--- src/rtl/red_serial_sequencer.sv ---
// red_serial_sequencer
//   Walks the right-to-left iterative cell network one cell per clock through a
//   single shared external cell: the initial cell (bit 0), then N-1 typical cells,
//   then the final cell (bit N). The sequencer presents the operand bits and the
//   incoming state to the cell, and registers the cell's combinational output.
//
//   Optional feature macro: RED_SEQ_TRACE_EN
//     defined   : x_p carries the per-cell state trace (x_p[i] = output of cell i)
//     undefined : trace register is not built and x_p is tied to zero
//   Z, done and all timing are identical in both builds.
module red_serial_sequencer #(
    parameter int N = 4   // network order, N >= 1
) (
    input  logic         clk,
    input  logic         rst_n,
    input  logic         start,
    input  logic [N:0]   a_p,
    input  logic [N:0]   b_p,
    output logic         busy,
    output logic         done,
    output logic         Z,
    output logic [N-1:0] x_p,
    output logic [1:0]   cell_sel,
    output logic         cell_a,
    output logic         cell_b,
    output logic         cell_x,
    input  logic         cell_px
);

    // idx addresses one of the N+1 operand bits, so clog2(N+1) bits suffice
    localparam int IW = (N + 1 > 1) ? $clog2(N + 1) : 1;

    localparam logic [1:0] SEL_INIT = 2'b00;
    localparam logic [1:0] SEL_TYP  = 2'b01;
    localparam logic [1:0] SEL_FIN  = 2'b10;
    localparam logic [1:0] SEL_NONE = 2'b11;

    typedef enum logic [2:0] {
        S_IDLE,
        S_INIT,
        S_TYP,
        S_FIN,
        S_DONE
    } state_t;

    state_t        state_q, state_d;
    logic [IW-1:0] idx_q,   idx_d;
    logic [N:0]    a_q,     a_d;
    logic [N:0]    b_q,     b_d;
    logic          x_q,     x_d;
    logic          z_q,     z_d;

    logic accept;
    logic last_typ;

    assign accept   = (state_q == S_IDLE) && start;
    assign last_typ = (idx_q == IW'(N - 1));

    // Next-state logic: a start is only honoured in IDLE; DONE always returns to IDLE
    always_comb begin
        state_d = state_q;
        unique case (state_q)
            S_IDLE: begin
                if (start) begin
                    state_d = S_INIT;
                end
            end
            S_INIT: begin
                if (N > 1) begin
                    state_d = S_TYP;
                end else begin
                    state_d = S_FIN;
                end
            end
            S_TYP: begin
                if (last_typ) begin
                    state_d = S_FIN;
                end
            end
            S_FIN: begin
                state_d = S_DONE;
            end
            S_DONE: begin
                state_d = S_IDLE;
            end
            default: begin
                state_d = S_IDLE;
            end
        endcase
    end

    // Operand capture, bit index, running state and final result updates
    always_comb begin
        idx_d = idx_q;
        a_d   = a_q;
        b_d   = b_q;
        x_d   = x_q;
        z_d   = z_q;
        unique case (state_q)
            S_IDLE: begin
                if (start) begin
                    // operands are frozen here; later a_p/b_p changes are ignored
                    a_d   = a_p;
                    b_d   = b_p;
                    idx_d = '0;
                    z_d   = 1'b0;
                end
            end
            S_INIT: begin
                x_d   = cell_px;
                idx_d = IW'(1);
            end
            S_TYP: begin
                x_d = cell_px;
                // idx stops at N-1; FIN uses the fixed top bit, so no wrap is needed
                if (!last_typ) begin
                    idx_d = idx_q + IW'(1);
                end
            end
            S_FIN: begin
                z_d = cell_px;
            end
            default: begin
            end
        endcase
    end

    // Cell interface and handshake outputs, decoded straight from state and registers
    always_comb begin
        cell_sel = SEL_NONE;
        cell_a   = 1'b0;
        cell_b   = 1'b0;
        cell_x   = 1'b0;
        busy     = 1'b0;
        done     = 1'b0;
        unique case (state_q)
            S_INIT: begin
                cell_sel = SEL_INIT;
                cell_a   = a_q[0];
                cell_b   = b_q[0];
                cell_x   = 1'b0;
                busy     = 1'b1;
            end
            S_TYP: begin
                cell_sel = SEL_TYP;
                cell_a   = a_q[idx_q];
                cell_b   = b_q[idx_q];
                cell_x   = x_q;
                busy     = 1'b1;
            end
            S_FIN: begin
                cell_sel = SEL_FIN;
                cell_a   = a_q[N];
                cell_b   = b_q[N];
                cell_x   = x_q;
                busy     = 1'b1;
            end
            S_DONE: begin
                done = 1'b1;
            end
            default: begin
            end
        endcase
    end

    // State and datapath registers; reset aborts any run without a done pulse
    always_ff @(posedge clk or negedge rst_n) begin
        if (!rst_n) begin
            state_q <= S_IDLE;
            idx_q   <= '0;
            a_q     <= '0;
            b_q     <= '0;
            x_q     <= 1'b0;
            z_q     <= 1'b0;
        end else begin
            state_q <= state_d;
            idx_q   <= idx_d;
            a_q     <= a_d;
            b_q     <= b_d;
            x_q     <= x_d;
            z_q     <= z_d;
        end
    end

    assign Z = z_q;

`ifdef RED_SEQ_TRACE_EN
    logic [N-1:0] xp_q, xp_d;

    // Trace register: cleared on accept, records each state-chain cell output
    always_comb begin
        xp_d = xp_q;
        if (accept) begin
            xp_d = '0;
        end else if (state_q == S_INIT) begin
            xp_d[0] = cell_px;
        end else if (state_q == S_TYP) begin
            for (int i = 0; i < N; i++) begin
                if (idx_q == IW'(i)) begin
                    xp_d[i] = cell_px;
                end
            end
        end
    end

    // Trace flop bank
    always_ff @(posedge clk or negedge rst_n) begin
        if (!rst_n) begin
            xp_q <= '0;
        end else begin
            xp_q <= xp_d;
        end
    end

    assign x_p = xp_q;
`else
    assign x_p = '0;
`endif

endmodule
--- config.mk ---
export PLATFORM = asap7
export DESIGN_NAME = red_serial_sequencer
export DESIGN_NICKNAME = d
export VERILOG_FILES = /design/src/rtl/red_serial_sequencer.sv
export SDC_FILE = /design/constraint.sdc
export NUM_CORES = 1
export LEC_CHECK = 0
export BUFFER_PORTS_ARGS = -buffer_cell BUFx2_ASAP7_75t_R
export CAP_MARGIN = 20
export CELL_PAD_IN_SITES_DETAIL_PLACEMENT = 0
export CELL_PAD_IN_SITES_GLOBAL_PLACEMENT = 1
export CORE_ASPECT_RATIO = 1.5
export CORE_MARGIN = 1.5
export CORE_UTILIZATION = 45
export CORNER = BC
export DETAILED_ROUTE_END_ITERATION = 16
export PLACE_DENSITY_LB_ADDON = 0.1
export SLEW_MARGIN = 25
export SYNTH_ARGS = -nofsm -noshare
export SYNTH_HDL_FRONTEND = slang
export SYNTH_SLANG_ARGS = --single-unit
--- constraint.sdc ---
# times in ps, capacitances in fF
create_clock -name clk -period 220 [get_ports clk]
set_input_delay 11 -clock clk [delete_from_list [all_inputs] [get_ports clk]]
set_output_delay 11 -clock clk [all_outputs]
set_load 5 [all_outputs]
# Yosys cells after proc, flatten, opt, wreduce, memory -nomap -nowiden
# Index checks and enable logic that the tools add are counted.
# classes
add_sub_neg,1
order_cmp,1
n_eq_ne,8
n_mux,18
n_reduce_logical,10
# op_table
op,n
$mux W3,4
$pmux W3 S4,1
$eq A3 B2 Y1 const B,3
$pmux W3 S3,1
$bmux W1 S3,2
$mux W1,6
$ne A2 B2 Y1 const B,3
$pmux W1 S3,2
$pmux W2 S3,1
$reduce_and A2 Y1,3
$lt A3 B4 Y1 const B,1
$reduce_or A2 Y1,2
$add A3 B1 Y3 const B,1
$eq A3 B1 Y1 const B,1
$eq A3 B3 Y1 const B,1
$logic_not A3 Y1,1
$reduce_and A3 Y1,1
$reduce_bool A3 Y1,1
$reduce_or A3 Y1,1
$pmux W1 S2,1
$reduce_bool A2 Y1,1
# totals
register_bits,18
input_bits,14
output_inout_bits,12

# Depth between registers and ports, before layout
# Gate-level depths: netlist of run 1.
# logic_depth
word_depth,3
depth_mapped,5
mapped_depth_nobuf,4

# Worst setup path before layout of run 1
# Ideal clock, no wire load.
# synth_timing
path_kind,register -> output
startpoint,register idx_q[1]
endpoint,output port cell_b
t_arrival_ps,150.7
required_time_ps,209.0
path_slack_ps,58.3
path_stages_with_launch,5
n_path_buf,1
cell_sequence,DFFASRHQNx1 -> BUFx4f -> OA211x2 -> AO21x1 -> AO222x2
# synth_between
elab_chain_len,3
# synth_rtl
item,line_no,source
from (decl),47,"logic [IW-1:0] idx_q, idx_d;"
from (signal assigned),177,idx_q <= idx_d;
$bmux W1 S3,147,cell_b = b_q[idx_q];
$mux W1 (implied by the code),147,
$pmux W1 S3,136,unique case (state_q)
to (decl),25,"output logic cell_b,"
# Every way passes these cells. The select of a mux whose other input is x is not followed.

# Final worst setup path of run 1
# Ends and elaborated chain as after synthesis.

==> results of run 1 <==
## critical path, cell delays in order (launching register included)
cell	delay, ps
DFFASRHQNx1	66
NAND2x1	8
OA211x2	26
AO21x1	16
AO222x2	30
BUFx2	20
## cells in the mapped netlist
library cell  number  area (µm²)
AO222x2            2      0.3499
BUFx3              3      0.2624
OAI21x1            3      0.3499
AO22x1             1      0.1312
NAND2x1            3      0.2624
NOR2x1            17       1.487
INVx3              1     0.07290
AO21x2             8      0.8165
AO21x1            13       1.137
OR3x1              2      0.1750
INVx2              1     0.05832
AND4x2             1      0.1166
TIEHIx1            1     0.04374
XOR2x2             1      0.1604
AND4x1             2      0.2041
INVx1             14      0.6124
OA211x2            2      0.2333
BUFx2              4      0.2916
AND2x2             4      0.3499
TIELOx1            1     0.04374
AND3x1             3      0.2624
OA21x2             2      0.2041
BUFx4f             1      0.1166
DFFASRHQNx1       18       6.823
BUFx6f             3      0.4374
## metal layers
layer / routed length (µm) / global-route usage (%) / vias to the layer above / share of wire, %
M1: - / - / 433 / -
M2: 97 / 8.281 / 570 / 37
M3: 135 / 10.08 / 40 / 51
M4: 17 / 1.284 / 16 / 6.4
M5: 14 / 2.140 / 0 / 5.3
M6: 0 / 0 / 0 / 0
M7: 0 / 0 / - / 0
## layout make-up
| cell class | instances | area, µm² | area share, % |
|---|---|---|---|
| Clock buffer | 3 | 0.2187 | 1.136 |
| Inverter | 16 | 0.7436 | 3.861 |
| Multi-Input combinational cell | 64 | 6.240 | 32.40 |
| Sequential cell | 18 | 6.823 | 35.43 |
| Tap cell | 50 | 1.458 | 7.570 |
| Tie cell | 22 | 0.9623 | 4.996 |
| Timing Repair Buffer | 38 | 2.814 | 14.61 |
## path summary, 6_finish.rpt
kind / startpoint / endpoint / slack [ps]
min in group asynchronous: rst_n / idx_q[2]$_DFFE_PN0P_ / 6
max in group asynchronous: rst_n / b_q[0]$_DFFE_PN0P_ / 201
hold / removal: b_p[4] / b_q[4]$_DFFE_PN0P_ / 1
hold reg to reg: x_q$_DFFE_PN0P_ / x_q$_DFFE_PN0P_ / 49
setup / recovery: idx_q[1]$_DFFE_PN0P_ / cell_b / 9
setup reg to reg: state_q[2]$_DFFE_PN0P_ / b_q[1]$_DFFE_PN0P_ / 45
## metrics by stage
step                hold WS, ps  power, µW  utilization [%]  setup slack (ps)
global placement          18.69      746.2            56.83             48.70
CTS                      0.4826      809.3            60.74             8.940
detailed placement        19.21      751.1            56.83             47.48
floorplan                -5.904      700.9                -             58.34
finish                    1.157      803.5            60.74             8.955
global route             0.2104      835.8            60.74             4.060
## registers in the layout (all words and copies together), names as in the netlist
signal   count
a_q          5
state_q      3
b_q          5
Z            1
idx_q        3
x_q          1
## placed cells by master (no fill, tap or decap)
master	synthesis	routed
AO21x1	13	13
OR3x1	2	2
OA21x2	2	2
AND4x2	1	1
XOR2x2	1	1
AND3x1	3	3
BUFx3	3	3
AND2x2	4	4
BUFx2	4	38
TIEHIx1	1	18
INVx2	1	1
INVx3	1	1
OAI21x1	3	3
DFFASRHQNx1	18	18
OA211x2	2	2
TIELOx1	1	4
AO222x2	2	2
NAND2x1	3	3
AND4x1	2	2
INVx1	14	14
NOR2x1	17	17
AO22x1	1	1
AO21x2	8	8
## logic make-up (layout without fill, tap and decap cells)
| family | after synthesis | in the layout | synth area share [%] |
|---|---|---|---|
| simple gates | 32 | 32 | 19.05 |
| compound gates | 31 | 31 | 21.48 |
| buf+inv | 27 | 57 | 12.34 |
| flops | 18 | 18 | 45.48 |
| other cells | 2 | 22 | 0.5831 |
| xor+xnor | 1 | 1 | 1.069 |
## repair_timing
item | 4_1_cts | 5_1_grt
hold endpoints to repair | 30 | 0
hold buffers | 14 | 0
gates resized for setup | 0 | 0
setup buffers | 0 | 0
## power by group
part | switching, µW | internal, µW | leakage, µW | total, µW
clock network | 35.3 | 18.7 | 0.000130 | 54.0
registers | 65.6 | 199 | 0.00203 | 265
logic | 246 | 239 | 0.00614 | 485
total | 347 | 457 | 0.00830 | 803
==> reports/results.txt, run 1 <==
Fillers = 199
Share of cells above drive strength 1 = 39.13%
Routed length per instance = 1.256 µm
Root Driver = BUFx2
Crit-path max FO = 9
CTS max path bufs = 2
Final wirelength = 265 µm
GRT Residual Overflow = 0
Max Slew Vio Count = 0
Initial Util = 47.31%
Pwr Density = 41720 nW/µm²
Total GRT Usage = 4.523%
Largest net degree at the start of global routing = 23
I/O Buffers = 21
Setup Skew = 2.217 ps
Critical Path AT = 200 ps
Htree depth = 1
Vias in the first global route = 1075
Final setup TNS = 0 ps
Max_slew headroom = 75.20%
Vias per cell = 5.019
Number of nets at the end of the flow = 177
CP required = 209 ps
Sequential area share after synthesis = 45.48%
Final period util = 95.93%
Status = finished, final reports clean
DR vias = 1059
Hold Path Class = input port to flop
Die W = 7.714 µm
CTS tree = built
I/O pin total = 26
Syn Area/Cell = 0.1352 µm²
Global-route wire length before repair = 454 µm
Max_cap viols = 0
Fin cells = 211
Worst Hold Path Cells = 3
Hpwl dp = 210.5 µm
Leakage power = 0.008301 µW
# placed instances = 194
Initial drt markers = 15
Flops & latches, synth = 18
Reg2reg path depth = 2
Post-synthesis cell type count = 25
Fmax = 4738 MHz
Tmin final = 211.0 ps
CTS Buf Count = 3
Die Ht = 10.07 µm
Die ar. = 77.69 µm²
Clk sinks = 18
DP Area = 18.02 µm²
CP startpoint kind = flop
Final Hold Viols = 0
CP Class = flop to primary output
Cell area after synthesis = 15.00 µm²
RePlAce Congestion = 0.4877
Setup Viol. Count Final = 0
Detail Route Antenna Nets = 0
Core area = 31.71 µm²
Crit end category = primary output
Drc violations = 0
Worst vdd rail ir drop = 11.92 mV
# rows = 25
Warnings, synthesis = 1
Antenna diode count = 0
Slew @ Worst Pin = 79.35 ps
Layout Area Growth over Synthesis = 28.38%
First drt pass iteration count = 2
Final Cell Area = 19.26 µm²
Clk Latency, worst-skew pair = 32 ps
Synthesized netlist cell count = 111
RSZ-0062 raised after global routing = false
CTS clock-pin slew for the worst setup and hold paths = 21 ps
Note: power is estimated with default switching activity, not from simulation.
==> inputs of run 2 (changes only) <==
ABC_AREA = 1   (was default)
CORE_UTILIZATION = 46   (was 45)
==> run 2 against run 1 <==
  * Combinational power grew 16%
  * Critical path depth grew 1
  * Non-clock buffer count increased by 2
  * Power increased by 14%
  * Clock skew up 1.4 ps
  * Die area grew 5.6%
  * Worst setup slack worse by 0.92 ps
==> reports/results.txt, run 2 <==
Status = finished, final reports clean (unchanged)
Hold Path Origin = a_p[2] (was b_p[4])
Tmin final = 212.0 ps (was 211.0 ps)
Slew @ Worst Pin = 70.51 ps (was 79.35 ps)
Post-synthesis cell type count = 26 (was 25)
Crit-path max FO = 7 (was 9)
Vias per cell = 5.115 (was 5.019)
Global-route wire length before repair = 515 µm (was 454 µm)
Die Ht = 10.37 µm (was 10.07 µm)
Post-synthesis xor/xnor area fraction = 0% (was 1.069%)
Initial drt markers = 21 (was 15)
Clock power frac = 8.6% (was 6.7%)
Hold Path Class = input port to flop (unchanged)
Setup Skew = 3.641 ps (was 2.217 ps)
Reg2Reg Launch Point = state_q[0]$_DFFE_PN0P_ (was state_q[2]$_DFFE_PN0P_)
CTS max path bufs = 2 (unchanged)
Drc violations = 0 (unchanged)
Layout Area Growth over Synthesis = 28.11% (was 28.38%)
CTS clock-pin slew for the worst setup and hold paths = 25 ps (was 21 ps)
GRT Residual Overflow = 0 (unchanged)
Htree depth = 1 (unchanged)
CP required = 209 ps (about the same)
Reg2reg path depth = 4 (was 2)
DR vias = 1161 (was 1059)
CTS Buf Count = 3 (unchanged)
Combinational share of power = 61.6% (was 60.3%)
Fin cells = 227 (was 211)
Sequential area share after synthesis = 40.98% (was 45.48%)
Worst path max stage delay = 68 ps (was 66 ps)
Leading cell types in the layout, fill and taps excluded = BUFx2 (40), NAND2x1 (20), DFFASRHQNx1 (18), TIEHIx1 (18), INVx1 (10) (was BUFx2 (38), DFFASRHQNx1 (18), TIEHIx1 (18))
Total GRT Usage = 4.889% (was 4.523%)
Core area = 34.12 µm² (was 31.71 µm²)
Switch share = 48.70% (was 43.14%)
Setup Viol. Count Final = 0 (unchanged)
Post-synthesis simple-gate area fraction = 27.15% (was 19.05%)
Top Registers = a_q (5), b_q (5) (unchanged)
Syn Area/Cell = 0.1365 µm² (was 0.1352 µm²)
Max_slew headroom = 77.97% (was 75.20%)
Int Pwr = 468.8 µW (was 456.8 µW)
# placed instances = 204 (was 194)
Cell with the most instances after synthesis = NAND2x1 (was DFFASRHQNx1)
Warnings, synthesis = 1 (unchanged)
Clk sinks = 18 (unchanged)
Pwr Density = 42840 nW/µm² (was 41720 nW/µm²)
Cts repair resizes = 0 (unchanged)
Reg power frac = 29.8% (was 33.0%)
First drt pass iteration count = 4 (was 2)
Cell area after synthesis = 16.65 µm² (was 15.00 µm²)
RePlAce Congestion = 0.5031 (was 0.4877)
Largest net degree at the start of global routing = 19 (was 23)
Synthesized netlist cell count = 122 (was 111)
Fmax = 4718 MHz (was 4738 MHz)
Worst vdd rail ir drop = 12.89 mV (was 11.92 mV)
Die W = 7.912 µm (was 7.714 µm)
Commonest non-fill, non-tap cell in the layout = BUFx2 (unchanged)
Crit end category = primary output (unchanged)
Root Driver = BUFx2 (unchanged)
Final period util = 96.35% (was 95.93%)
Adder-Cell Fraction of Synth Area = 0% (unchanged)
Vias in the first global route = 1213 (was 1075)
Die ar. = 82.03 µm² (was 77.69 µm²)
Final Hold Viols = 0 (unchanged)
Final wirelength = 311 µm (was 265 µm)
Crit-path leading delay family = flip-flops (was compound AO/OA/AOI/OAI gates)
Pre-CTS setup slack = 39.90 ps (was 47.48 ps)
I/O pin total = 26 (unchanged)
Biggest area consumer among synthesized cells = DFFASRHQNx1 (unchanged)
Top_reg_cell synth = DFFASRHQNx1 (unchanged)
I/O Buffers = 21 (unchanged)
Worst hold endpoint = a_q[2]$_DFFE_PN0P_ (was b_q[4]$_DFFE_PN0P_)
Hpwl dp = 244 µm (was 210.5 µm)
Top post-synthesis cells by area = DFFASRHQNx1 (41%), NAND2x1 (11%), OAI21x1 (5.6%) (was DFFASRHQNx1 (45%), NOR2x1 (9.9%), AO21x1 (7.6%))
Crit path cell chain = NOR2x2, NAND2x2, INVx2, AOI22x1, NAND2x1, BUFx2 (was NAND2x1, OA211x2, AO21x1, AO222x2, BUFx2)
R2R Setup Slk = 36 ps (was 45 ps)
Detail Route Antenna Nets = 0 (unchanged)
Most common library cells after synthesis = NAND2x1 (20), DFFASRHQNx1 (18), INVx1 (10) (was DFFASRHQNx1 (18), NOR2x1 (17), INVx1 (14), AO21x1 (13), AO21x2 (8))
Initial Util = 48.80% (was 47.31%)
Largest family of logic cells by synthesized area = simple AND/OR/NAND/NOR gates (was compound AO/OA/AOI/OAI gates)
Setup ws final = 8.032 ps (was 8.955 ps)
Share of cells above drive strength 1 = 40.57% (was 39.13%)
Async SR Flop Fraction = 100.0% (unchanged)
Max Slew Vio Count = 0 (unchanged)
Instance count on the critical path = 6 (was 5)
Share of the synthesized area in the top cell type = 40.98% (was 45.48%)
Routed length per instance = 1.370 µm (was 1.256 µm)
CTS tree = built (unchanged)
Post-synthesis compound-gate area fraction = 20.49% (was 21.48%)
Antenna diode count = 0 (unchanged)
RSZ-0062 raised after global routing = false (unchanged)
CP Class = flop to primary output (unchanged)
Worst Hold Path Cells = 3 (unchanged)
Reg-to-Reg End = b_q[0]$_DFFE_PN0P_ (was b_q[1]$_DFFE_PN0P_)
# rows = 26 (was 25)
Switch Pwr = 445.0 µW (was 346.6 µW)
Flops & latches, synth = 18 (unchanged)
CP startpoint kind = flop (unchanged)
Critical Path AT = 201 ps (was 200 ps)
Clk Latency, worst-skew pair = 34 ps (was 32 ps)
Max_cap viols = 0 (unchanged)
Final setup TNS = 0 ps (unchanged)
Leakage power = 0.01017 µW (was 0.008301 µW)
Worst path bufs/invs = 2 (was 1)
Number of nets at the end of the flow = 190 (was 177)
Fillers = 209 (was 199)
Total chip power = 913.9 µW (was 803.5 µW)
Critical-path top delay cell = DFFASRHQNx1 (unchanged)
run 2: changes by cell type after synthesis, sizes merged, moves of 4 or more:
cell and change:
OA21 +6, NAND2 +22, NOR2 -7, AO21 -16, OAI21 +5, AND3 +4
AOI21 +5
run 2: per-layer routing:
layer / GRT usage (%) / vias up / routed length [µm]
M7: 0 / - / 0
M6: 0 / 0 / 0
M5: 1.816 / 0 / 12
M4: 2.035 / 19 / 23
M3: 10.61 / 46 / 171
M2: 9.108 / 631 / 104
M1: - / 465 / -
run 2: repair_timing:
item | in CTS | in global routing
setup endpoints to repair | 0 | 2
hold buffers | 14 | 2
setup buffers | 0 | 3
endpoints found under the hold margin | 31 | 2
run 2: area by class of cell:
class                   instances  area, µm²  share of cell area, %
inverters                      15     0.7436                  3.486
flip-flops and latches         18      6.823                  31.99
repair buffers                 40      2.960                  13.88
tie cells                      22     0.9623                  4.511
multi-input cells              76      7.932                  37.18
well taps                      52      1.516                  7.109
clock buffers                   4     0.3937                  1.846
run 2: logic make-up (layout without fill, tap and decap cells):
logic type | count (synthesis) | in the layout
compound gates | 30 | 30
buf+inv | 26 | 59
flops | 18 | 18
other cells | 2 | 22
simple gates | 46 | 46
run 2: power by group through the flow:
stage / clock network (µW) / logic [µW] / registers, µW
after floorplan: 0 / 533 / 238
after global placement: 0 / 530 / 287
after detailed placement: 0 / 535 / 289
after CTS: 78.8 / 542 / 285
after global routing: 81.6 / 590 / 277
final: 78.5 / 563 / 272
run 2: per-stage QoR:
| step | utilization [%] | area (µm²) | hold WS [ps] |
|---|---|---|---|
| floorplan | - | 17.53 | -5.904 |
| global placement | 57.18 | 19.51 | 19.07 |
| detailed placement | 57.18 | 19.51 | 19.38 |
| CTS | 61.32 | 20.92 | 0.3380 |
| global route | 62.52 | 21.33 | 0.06330 |
| finish | 62.52 | 21.33 | 0.2596 |
run 2: worst max-delay path by stage:
stage                           startpoint            endpoint  slack, ps
detailed placement  state_q[2]$_DFFE_PN0P_              cell_a         40
floorplan           state_q[0]$_DFFE_PN0P_  a_q[2]$_DFFE_PN0P_         68
finish              state_q[1]$_DFFE_PN0P_              cell_a          8
global route        state_q[1]$_DFFE_PN0P_              cell_a          3
CTS                 state_q[2]$_DFFE_PN0P_              cell_a        0.6
global placement    state_q[0]$_DFFE_PN0P_  a_q[2]$_DFFE_PN0P_         41
run 2: worst min-delay path, cell delays in order:
cell	delay [ps]
BUFx2	10
BUFx2	12
OA21x2	16
